## src/rtl/bcd_to_binary_avalon.sv

```systemverilog
// ---------------------------------------------------------------------------
// bcd_to_binary_avalon
//
// Avalon-MM slave that turns a packed BCD value (written by the CPU, e.g.
// keypad or switch digits) into a binary operand using a sequential reverse
// double-dabble: each cycle the {bcd, acc} pair shifts right by one, then
// every BCD nibble that is 8 or more has 3 subtracted.
//
// Ports:
//   clk         system clock, all state on the rising edge
//   reset       asynchronous, active-high; clears all state
//   write       Avalon write strobe (ignored while a conversion is running)
//   write_data  packed BCD, digit 0 in [3:0]
//   read        Avalon read strobe, zero wait states, no side effects
//   read_data   {busy, error, binary[13:0]} while read is high, else 0
//   binary      last conversion result
//   valid       one-cycle pulse when binary/error are updated
//   busy        conversion in progress
//   error       last accepted write contained a digit > 9
// ---------------------------------------------------------------------------
module bcd_to_binary_avalon #(
    parameter int DIGITS = 4,
    parameter int BITS   = 14
) (
    input  logic                  clk,
    input  logic                  reset,
    input  logic                  write,
    input  logic [4*DIGITS-1:0]   write_data,
    input  logic                  read,
    output logic [15:0]           read_data,
    output logic [BITS-1:0]       binary,
    output logic                  valid,
    output logic                  busy,
    output logic                  error
);

    localparam int BW = 4 * DIGITS;
    localparam int CW = (BITS > 1) ? $clog2(BITS) : 1;
    localparam logic [CW-1:0] LAST = CW'(BITS - 1);

    localparam logic [1:0] IDLE  = 2'd0;
    localparam logic [1:0] SHIFT = 2'd1;
    localparam logic [1:0] DONE  = 2'd2;

    logic [1:0]      state_q,  state_d;
    logic [BW-1:0]   bcd_q,    bcd_d;
    logic [BITS-1:0] acc_q,    acc_d;
    logic [CW-1:0]   cnt_q,    cnt_d;
    logic [BITS-1:0] binary_q, binary_d;
    logic            error_q,  error_d;
    logic            busy_q,   busy_d;

    logic            bad_digit;
    logic [BW-1:0]   bcd_shift;
    logic [BW-1:0]   bcd_fix;
    logic [BITS-1:0] acc_shift;
    logic [3:0]      nib;
    logic [13:0]     bin_field;

    // Any nibble above 9 makes the whole write an error.
    always_comb begin
        bad_digit = 1'b0;
        for (int i = 0; i < DIGITS; i++) begin
            if (write_data[4*i +: 4] > 4'd9) bad_digit = 1'b1;
        end
    end

    // One reverse double-dabble step: shift right, then correct all nibbles
    // of the shifted bcd in parallel.
    always_comb begin
        bcd_shift = {1'b0, bcd_q[BW-1:1]};
        acc_shift = {bcd_q[0], acc_q[BITS-1:1]};
        bcd_fix   = bcd_shift;
        nib       = 4'd0;
        for (int i = 0; i < DIGITS; i++) begin
            nib = bcd_shift[4*i +: 4];
            if (nib >= 4'd8) bcd_fix[4*i +: 4] = nib - 4'd3;
        end
    end

    always_comb begin
        // NOTE: every _d gets its hold value first so no path leaves a
        // variable unassigned, which would otherwise infer a latch.
        state_d  = state_q;
        bcd_d    = bcd_q;
        acc_d    = acc_q;
        cnt_d    = cnt_q;
        binary_d = binary_q;
        error_d  = error_q;
        busy_d   = busy_q;

        case (state_q)
            // DONE accepts a write exactly like IDLE for back-to-back use.
            IDLE, DONE: begin
                state_d = IDLE;
                if (write) begin
                    if (bad_digit) begin
                        error_d  = 1'b1;
                        binary_d = '0;
                        state_d  = DONE;
                    end else begin
                        error_d = 1'b0;
                        busy_d  = 1'b1;
                        bcd_d   = write_data;
                        acc_d   = '0;
                        cnt_d   = '0;
                        state_d = SHIFT;
                    end
                end
            end
            // Writes arriving here are dropped; the CPU polls busy.
            SHIFT: begin
                bcd_d = bcd_fix;
                acc_d = acc_shift;
                cnt_d = cnt_q + 1'b1;
                if (cnt_q == LAST) begin
                    binary_d = acc_shift;
                    busy_d   = 1'b0;
                    state_d  = DONE;
                end
            end
            default: state_d = IDLE;
        endcase
    end

    always_ff @(posedge clk or posedge reset) begin
        if (reset) begin
            state_q  <= IDLE;
            bcd_q    <= '0;
            acc_q    <= '0;
            cnt_q    <= '0;
            binary_q <= '0;
            error_q  <= 1'b0;
            busy_q   <= 1'b0;
        end else begin
            // NOTE: non-blocking assignments so every flop samples the
            // pre-edge values regardless of statement order.
            state_q  <= state_d;
            bcd_q    <= bcd_d;
            acc_q    <= acc_d;
            cnt_q    <= cnt_d;
            binary_q <= binary_d;
            error_q  <= error_d;
            busy_q   <= busy_d;
        end
    end

    // Fit the result into the 14-bit read field.
    generate
        if (BITS >= 14) begin : g_trunc
            assign bin_field = binary_q[13:0];
        end else begin : g_ext
            assign bin_field = {{(14 - BITS){1'b0}}, binary_q};
        end
    endgenerate

    // valid is decoded from state so a reset mid-conversion can never pulse it.
    assign valid     = (state_q == DONE);
    assign binary    = binary_q;
    assign busy      = busy_q;
    assign error     = error_q;
    assign read_data = read ? {busy_q, error_q, bin_field} : 16'h0000;

endmodule

```

## config.mk

```make
export PLATFORM = ihp-sg13g2
export DESIGN_NAME = bcd_to_binary_avalon
export DESIGN_NICKNAME = d
export VERILOG_FILES = /design/src/rtl/bcd_to_binary_avalon.sv
export SDC_FILE = /design/constraint.sdc
export NUM_CORES = 1
export LEC_CHECK = 0
export ABC_AREA = 1
export BUFFER_PORTS_ARGS = -buffer_cell sg13g2_buf_2
export CAP_MARGIN = 0
export CORE_UTILIZATION = 31
export DETAILED_ROUTE_END_ITERATION = 8
export PLACE_DENSITY = 0.54
export SLEW_MARGIN = 20
export SYNTH_ARGS = -nofsm -noshare
export SYNTH_HDL_FRONTEND = slang
export SYNTH_SLANG_ARGS = --single-unit
```

## constraint.sdc

```tcl
create_clock -name clk -period 2.7 [get_ports clk]
set_input_delay 0.405 -clock clk [delete_from_list [all_inputs] [get_ports clk]]
set_output_delay 0.405 -clock clk [all_outputs]
set_load 0.05 [all_outputs]
```

After elaboration in Yosys (flattened, before gate mapping)
Index checks and enable logic that the tools add are counted.

Register bits: 52. Word-level logic and storage cells: 62. Input port bits: 20. Output and inout port bits: 33.

Reduce and logical (&&, ||, !) cells: 7. Add/sub/neg operators: 4. $lt $le $gt $ge: 7. Eq/ne operators: 7. Mux-type cells: 30.

Operators with widths (number): $mux W14 (5); $pmux W14 S2 (2); $mux W16 (3); $pmux W16 S2 (1); $mux W4 (5); $gt A4 B4 Y1 const B (4); $ge A4 B4 Y1 const B (3); $sub A4 B2 Y4 const B (3); $mux W1 (8); $ne A2 B2 Y1 const B (4); $pmux W4 S2 (1); $reduce_and A4 Y1 (2); $mux W2 (3); $add A4 B1 Y4 const B (1); $eq A4 B4 Y1 const B (1); $pmux W2 S2 (1); $reduce_and A3 Y1 (1); $eq A2 B1 Y1 const B (1); $eq A2 B2 Y1 const B (1); $logic_not A2 Y1 (1); $pmux W1 S2 (1); $reduce_and A2 Y1 (1); $reduce_bool A2 Y1 (1); $reduce_or A2 Y1 (1).

Depth between registers and ports, before layout
Gate-level depths: netlist of run 1.

Word-level depth: 8. Gate-level depth with buffers: 9. Gate-level depth less buffers: 8.

Worst setup path after synthesis of run 1
No wires, ideal clock.

Kind: in2out. From: input port read. To: output port read_data[13]. Path buffers: 1. Stages: 3. Data arrival time: 791 ps. Required time: 2295 ps. Slack: 1504 ps. Path through: buf_1 > nand2_1 > inv_1.

Longest elaborated chain between the ends: 1.

Ends and longest elaborated chain: start, declared (line 29) `input logic read,`; $mux W16 (line 162) `assign read_data = read ? {busy_q, error_q, bin_field} : 16'h0000;`; end, declared (line 30) `output logic [15:0] read_data,`.

No other way between the ends.

Worst setup path in the final report of run 1
From: input port read. To: output port read_data[12].

Same word-level chain as after synthesis.

==> results of run 1 <==
## metal layers
metal	part of all wire [%]	vias to the layer above	GRT usage [%]
Metal1	-	1316	-
Metal2	51	1068	11.9
Metal3	49	11	8.89
Metal4	0.38	0	0
Metal5	0	-	0
## sequential cells by signal, indices dropped and copies added, names as in the netlist
name,cells
acc_q,13
bcd_q,16
binary,14
busy,1
cnt_q,4
error,1
state_q,2
## metrics by stage
step                      power [mW]  worst slack (ns)  util (%)
after floorplan                 1.80              1.19         -
after global placement          1.93              1.11      34.9
after detailed placement        1.93              1.05      34.9
after CTS                       2.23              1.23      35.9
after global routing            2.33              1.13      35.9
final                           2.21              1.25      35.9
## layout by cell type, fill, tap and decap left out, drive strengths merged, types with 3 or more instances in the layout
cell type / instances
nand2: 119
buf: 94
nand3: 70
dfrbpq: 51
inv: 48
nor2: 14
o21ai: 11
a21oi: 10
nor2b: 4
mux2: 3
## where the power goes
part,switching (mW),internal [mW]
combinational,0.262,0.171
clock,0.168,0.129
sequential,0.129,1.35
total,0.559,1.65
## worst min-delay path: cells and delay by family, from the launching register on
kind	cells	cell delay [ns]
flops	1	0.18
simple gates	2	0.08
## cell families after synthesis
logic type,count (synthesis)
buffers and inverters,61
muxes,3
DFF,51
xor gates and xnor gates,2
AOI/OAI and AO/OA,24
and+or+nand+nor,212
## worst max-delay path by stage
stage	to	depth (start not counted)
after floorplan	acc_q[10]	1
after global placement	acc_q[5]	10
after detailed placement	acc_q[2]	10
after CTS	read_data[12]	6
after global routing	read_data[10]	6
final	read_data[12]	6
## cell type report
class                      count  area share [%]
timing repair buffer          85            12.6
clock buffer                   9            2.32
inverter                      43            4.19
sequential                    51            44.3
clock inverter                 5           0.483
multi-input combinational    241            36.0
==> reports/qor.txt, run 1 <==
Largest net degree at the start of global routing = 9
RSZ-0062 raised after global routing = false
# setup viols final = 0
Worst-Margin Slew = 0.355 ns
Worst Setup SP = read
Via count = 2,395
Max IR drop VDD = 4.58 mV
Critical Path Start Type = input pin
Initial DRT Pass Iterations = 4
Routed wl Metal3 = 4610 um
Syn Inst Count = 353
Port Buffers = 52
Vias in the first global route = 2,579
Clk pin slew, worst setup/hold paths = 0.05 ns
XOR/XNOR Fraction of Synth Area = 0.587%
Worst EP arrival = 1.05 ns
# resized after CTS = 0
Register area = 2500 um^2
Post-Syn Area = 4950 um^2
WL final = 9400 um
Critical path, cell by cell = buf_2, buf_1, buf_1, nand2_1, inv_1, buf_2
Critical Path RT = 2.30 ns
TritonCTS clock tree = built
Pins over their fanout limit = 0
Num CTS Buffers = 9
Simple-Gate Fraction of Synth Area = 34.8%
Top cells by area, synth = dfrbpq_1 50%, nand2_1 17%, nand3_1 13%
Global-route wire length before repair = 15,400 um
GPL Wtd Cong = 0.486
Hold WC Path Type = flip-flop to flip-flop
Setup CP Type = input pin to output port
Initial DRC count = 91
Final min period = 1.45 ns
Drt via density = 5.52
Tot GR Track Use = 5.12%
Worst path bufs/invs = 5
Post-Syn Nets = 373
Most numerous cell in the Yosys netlist = nand2_1
Number of synthesized register bits = 51
Clock skew = 0.00619 ns
Final critical-path share of the clock period = 53.7%
Worst r2r src = state_q[0]
Syn avg cell area = 14.0 um^2
Ports = 53
Nets = 451
Cell area after layout = 5630 um^2
Starting Density = 31.6%
Post-synth top area cell = dfrbpq_1
Root Buffer Master = buf_4
Number of diodes = 0
Worst hold start = acc_q[1]
Top cell type's share of synthesized area = 50.5%
List of most frequent post-synthesis cells = 114 x nand2_1, 70 x nand3_1, 51 x dfrbpq_1
Post-DP Area = 5480 um^2
Postcts setup bufs = 0
Clk Latency, worst-skew pair = 0.24 ns
Sequential element share of the synthesized area = 50.5%
CTS max path bufs = 2
Multiplexer area fraction after synthesis = 1.10%
Max cap viols = 0
Die area = 26,000 um^2
Slew HR = 85.9%
Share of layout cells above drive strength 1 = 16.4%
Fmax = 689 MHz
Pins Over Slew Limit = 0
WHS Endpoint = acc_q[1]
Area of the multi-input gates = 2030 um^2
Worst path top cell family by delay = buffers and inverters
P&R area growth vs syn = 13.8%
Die Wd = 161 um
PwrDens = 393 nW/um^2
Status = finished, final reports clean
Antenna viol nets, final = 0
Final hold slack = 0.296 ns
Per-cell routed wire length = 21.7 um
Reg2reg path depth = 9
Post-synth top flop = dfrbpq_1
Core area = 15,700 um^2
Post-layout instance count excluding filler cells = 434
Critical path peak fanout = 8
Placed insts = 420
Well tap count = 0
R2r setup slk = 1.29 ns
Detailed placer's ending HPWL = 7330 um
Congestion Overflow GR = 0
Site Rows = 33
Setup TNS = 0 ns
Fillers = 1,079
Cts hold-fix bufs = 0
CTS H-tree lvls = 3
Largest stage delay, worst path = 0.18 ns
Main combinational cell family by area after synthesis = simple AND/OR/NAND/NOR gates
Crit Reg-Reg Endpoint = acc_q[2]
Initial antenna violation count = 0
Residual DRC = 0
Yosys cell types = 22
Hold depth = 2
Crit path capture type = output port
Metal2 wire length = 4760 um
Slowest CP cell = buf_1
Final Hold Vio Count = 0
DR WL Metal4 = 36 um
Compound-Gate Fraction of Synth Area = 4.54%
Lkg Pwr = 640 nW
Die span in y = 161 um
YS warnings = 1
Clock sinks = 51
(Power assumes the default switching activity.)
==> run 2: changes to the inputs <==
Settings changed: PLACE_DENSITY 0.54 to 0.55.
Clock period 2.7 ns to 1.3 ns, I/O delays scaled along.
==> reports/qor.txt, run 2 (same netlist as run 1, synthesis figures left out) <==
Number of diodes = 0 (unchanged)
Clock sinks = 51 (unchanged)
Most frequent cells in the layout = 114 x nand2_1, 70 x nand3_1, 59 x buf_2, 51 x dfrbpq_1, 47 x inv_1 (was 114 x nand2_1, 70 x nand3_1, 52 x buf_2, 51 x dfrbpq_1, 47 x inv_1)
Most common cell after layout, fill and taps aside = nand2_1 (unchanged)
Die Wd = 161 um (unchanged)
Root Buffer Master = buf_4 (unchanged)
WL final = 9470 um (was 9400 um)
CTS H-tree lvls = 3 (unchanged)
Setup TNS = 0 ns (unchanged)
Most used cell, CP = nand2_1
Global-route wire length before repair = 15,500 um (was 15,400 um)
CTS max path bufs = 2 (unchanged)
Initial DRT Pass Iterations = 4 (unchanged)
Worst EP arrival = 1.26 ns (was 1.05 ns)
TritonCTS clock tree = built (unchanged)
Num CTS Buffers = 9 (unchanged)
GPL Wtd Cong = 0.480 (was 0.486)
Tot GR Track Use = 5.11% (was 5.12%)
Fillers = 1,060 (was 1,079)
# resized after CTS = 0 (unchanged)
Ports = 53 (unchanged)
Register area = 2500 um^2 (unchanged)
Max cap viols = 0 (unchanged)
Clk pin slew, worst setup/hold paths = 0.05 ns (about the same)
Worst path bufs/invs = 3 (was 5)
Core area = 15,700 um^2 (unchanged)
Final Hold Vio Count = 0 (unchanged)
Starting Density = 31.6% (unchanged)
Site Rows = 33 (unchanged)
Initial DRC count = 70 (was 91)
Placed insts = 426 (was 420)
Critical Path Start Type = flip-flop (was input pin)
Post-DP Area = 5550 um^2 (was 5480 um^2)
Final critical-path share of the clock period = 87.3%
Postcts setup bufs = 0 (unchanged)
Routed wl Metal3 = 4500 um (was 4610 um)
Per-cell routed wire length = 21.5 um (was 21.7 um)
Worst hold start = write_data[15] (was acc_q[1])
Clk Latency, worst-skew pair = 0.24 ns (about the same)
Fmax = 881 MHz
Cell area after layout = 5710 um^2 (was 5630 um^2)
Setup CP Type = flip-flop to flip-flop (was input pin to output port)
PwrDens = 807 nW/um^2 (was 393 nW/um^2)
Die area = 26,000 um^2 (unchanged)
Die span in y = 161 um (unchanged)
Residual DRC = 0 (unchanged)
Worst-Margin Slew = 0.230 ns (was 0.355 ns)
Metal2 wire length = 4890 um (was 4760 um)
Largest Register = bcd_q (unchanged)
Initial antenna violation count = 0 (unchanged)
Antenna viol nets, final = 0 (unchanged)
Detailed placer's ending HPWL = 7540 um (was 7330 um)
Final hold slack = 0.137 ns (was 0.296 ns)
Pins Over Slew Limit = 0 (unchanged)
Slowest CP cell = dfrbpq_1 (was buf_1)
# setup viols final = 0 (unchanged)
Max IR drop VDD = 30.0 mV (was 4.58 mV)
Critical path peak fanout = 8 (unchanged)
Vias in the first global route = 2,578 (was 2,579)
Worst Setup SP = state_q[0] (was read)
Well tap count = 0 (unchanged)
Largest stage delay, worst path = 0.20 ns (was 0.18 ns)
Area of the multi-input gates = 2030 um^2 (unchanged)
Worst r2r src = state_q[0] (unchanged)
RSZ-0062 raised after global routing = false (unchanged)
Pins over their fanout limit = 0 (unchanged)
Top Layer Used = Metal4 (unchanged)
Worst path top cell family by delay = buffers and inverters (unchanged)
Nets = 457 (was 451)
DR WL Metal4 = 81 um (was 36 um)
Critical Path RT = 1.43 ns (was 2.30 ns)
Final min period = 1.14 ns
Port Buffers = 52 (unchanged)
Status = finished, final reports clean (unchanged)
Slew HR = 90.8% (was 85.9%)
P&R area growth vs syn = 15.4% (was 13.8%)
Critical path, cell by cell = inv_2, nor2_2, buf_2, buf_1, nand3_1, o21ai_1, nand2_1, nand2_1 (was buf_2, buf_1, buf_1, nand2_1, inv_1, buf_2)
Congestion Overflow GR = 0 (unchanged)
Drt via density = 5.44 (was 5.52)
Clock skew = 0.00642 ns (was 0.00619 ns)
Lkg Pwr = 638 nW (was 640 nW)
Cts hold-fix bufs = 0 (unchanged)
Via count = 2,393 (was 2,395)
Share of layout cells above drive strength 1 = 18.4% (was 16.4%)
Post-layout instance count excluding filler cells = 440 (was 434)
Largest net degree at the start of global routing = 9 (unchanged)
Largest register FFs = 16 (unchanged)
Hold WC Path Type = input pin to flip-flop (was flip-flop to flip-flop)
Crit path capture type = flip-flop (was output port)
==> run 2: routing by layer <==
layer	vias up	global-route usage, %
Metal5	-	0
Metal4	0	0
Metal3	20	8.66
Metal2	1050	12.2
Metal1	1323	-
==> run 2: path summary, 6_finish.rpt <==
| kind | slack [ns] | depth (start not counted) | endpoint |
|---|---|---|---|
| max | 0.16 | 8 | bcd_q[3] |
| min | 0.14 | 3 | bcd_q[15] |
| min in group asynchronous | 0.30 | 2 | acc_q[10] |
| max reg2reg | 0.16 | 8 | bcd_q[3] |
| max in group asynchronous | 0.66 | 4 | binary[8] |
| min reg2reg | 0.30 | 2 | acc_q[4] |
==> run 2: area by class of cell <==
class                      count  share of cell area [%]
timing repair buffer          91                    13.8
clock inverter                 5                   0.476
inverter                      43                    4.13
multi-input combinational    241                    35.5
sequential                    51                    43.7
clock buffer                   9                    2.29
==> run 2: metrics by stage <==
step | worst slack, ns | power (mW) | util (%)
global placement | 0.168 | 4.01 | 35.4
floorplan | 0.00478 | 3.74 | -
finish | 0.165 | 4.61 | 36.4
detailed placement | 0.142 | 4.03 | 35.4
global route | 0.0336 | 4.85 | 36.4
CTS | 0.179 | 4.64 | 36.4
==> run 2: report_power, final <==
| part | switching (mW) | internal (mW) |
|---|---|---|
| Combinational | 0.546 | 0.371 |
| Clock | 0.349 | 0.267 |
| Sequential | 0.259 | 2.81 |
==> run 2: worst min-delay path: cells and delay by family <==
kind	cells	cell delay [ns]
simple gates	2	0.08
buf+inv	1	0.07
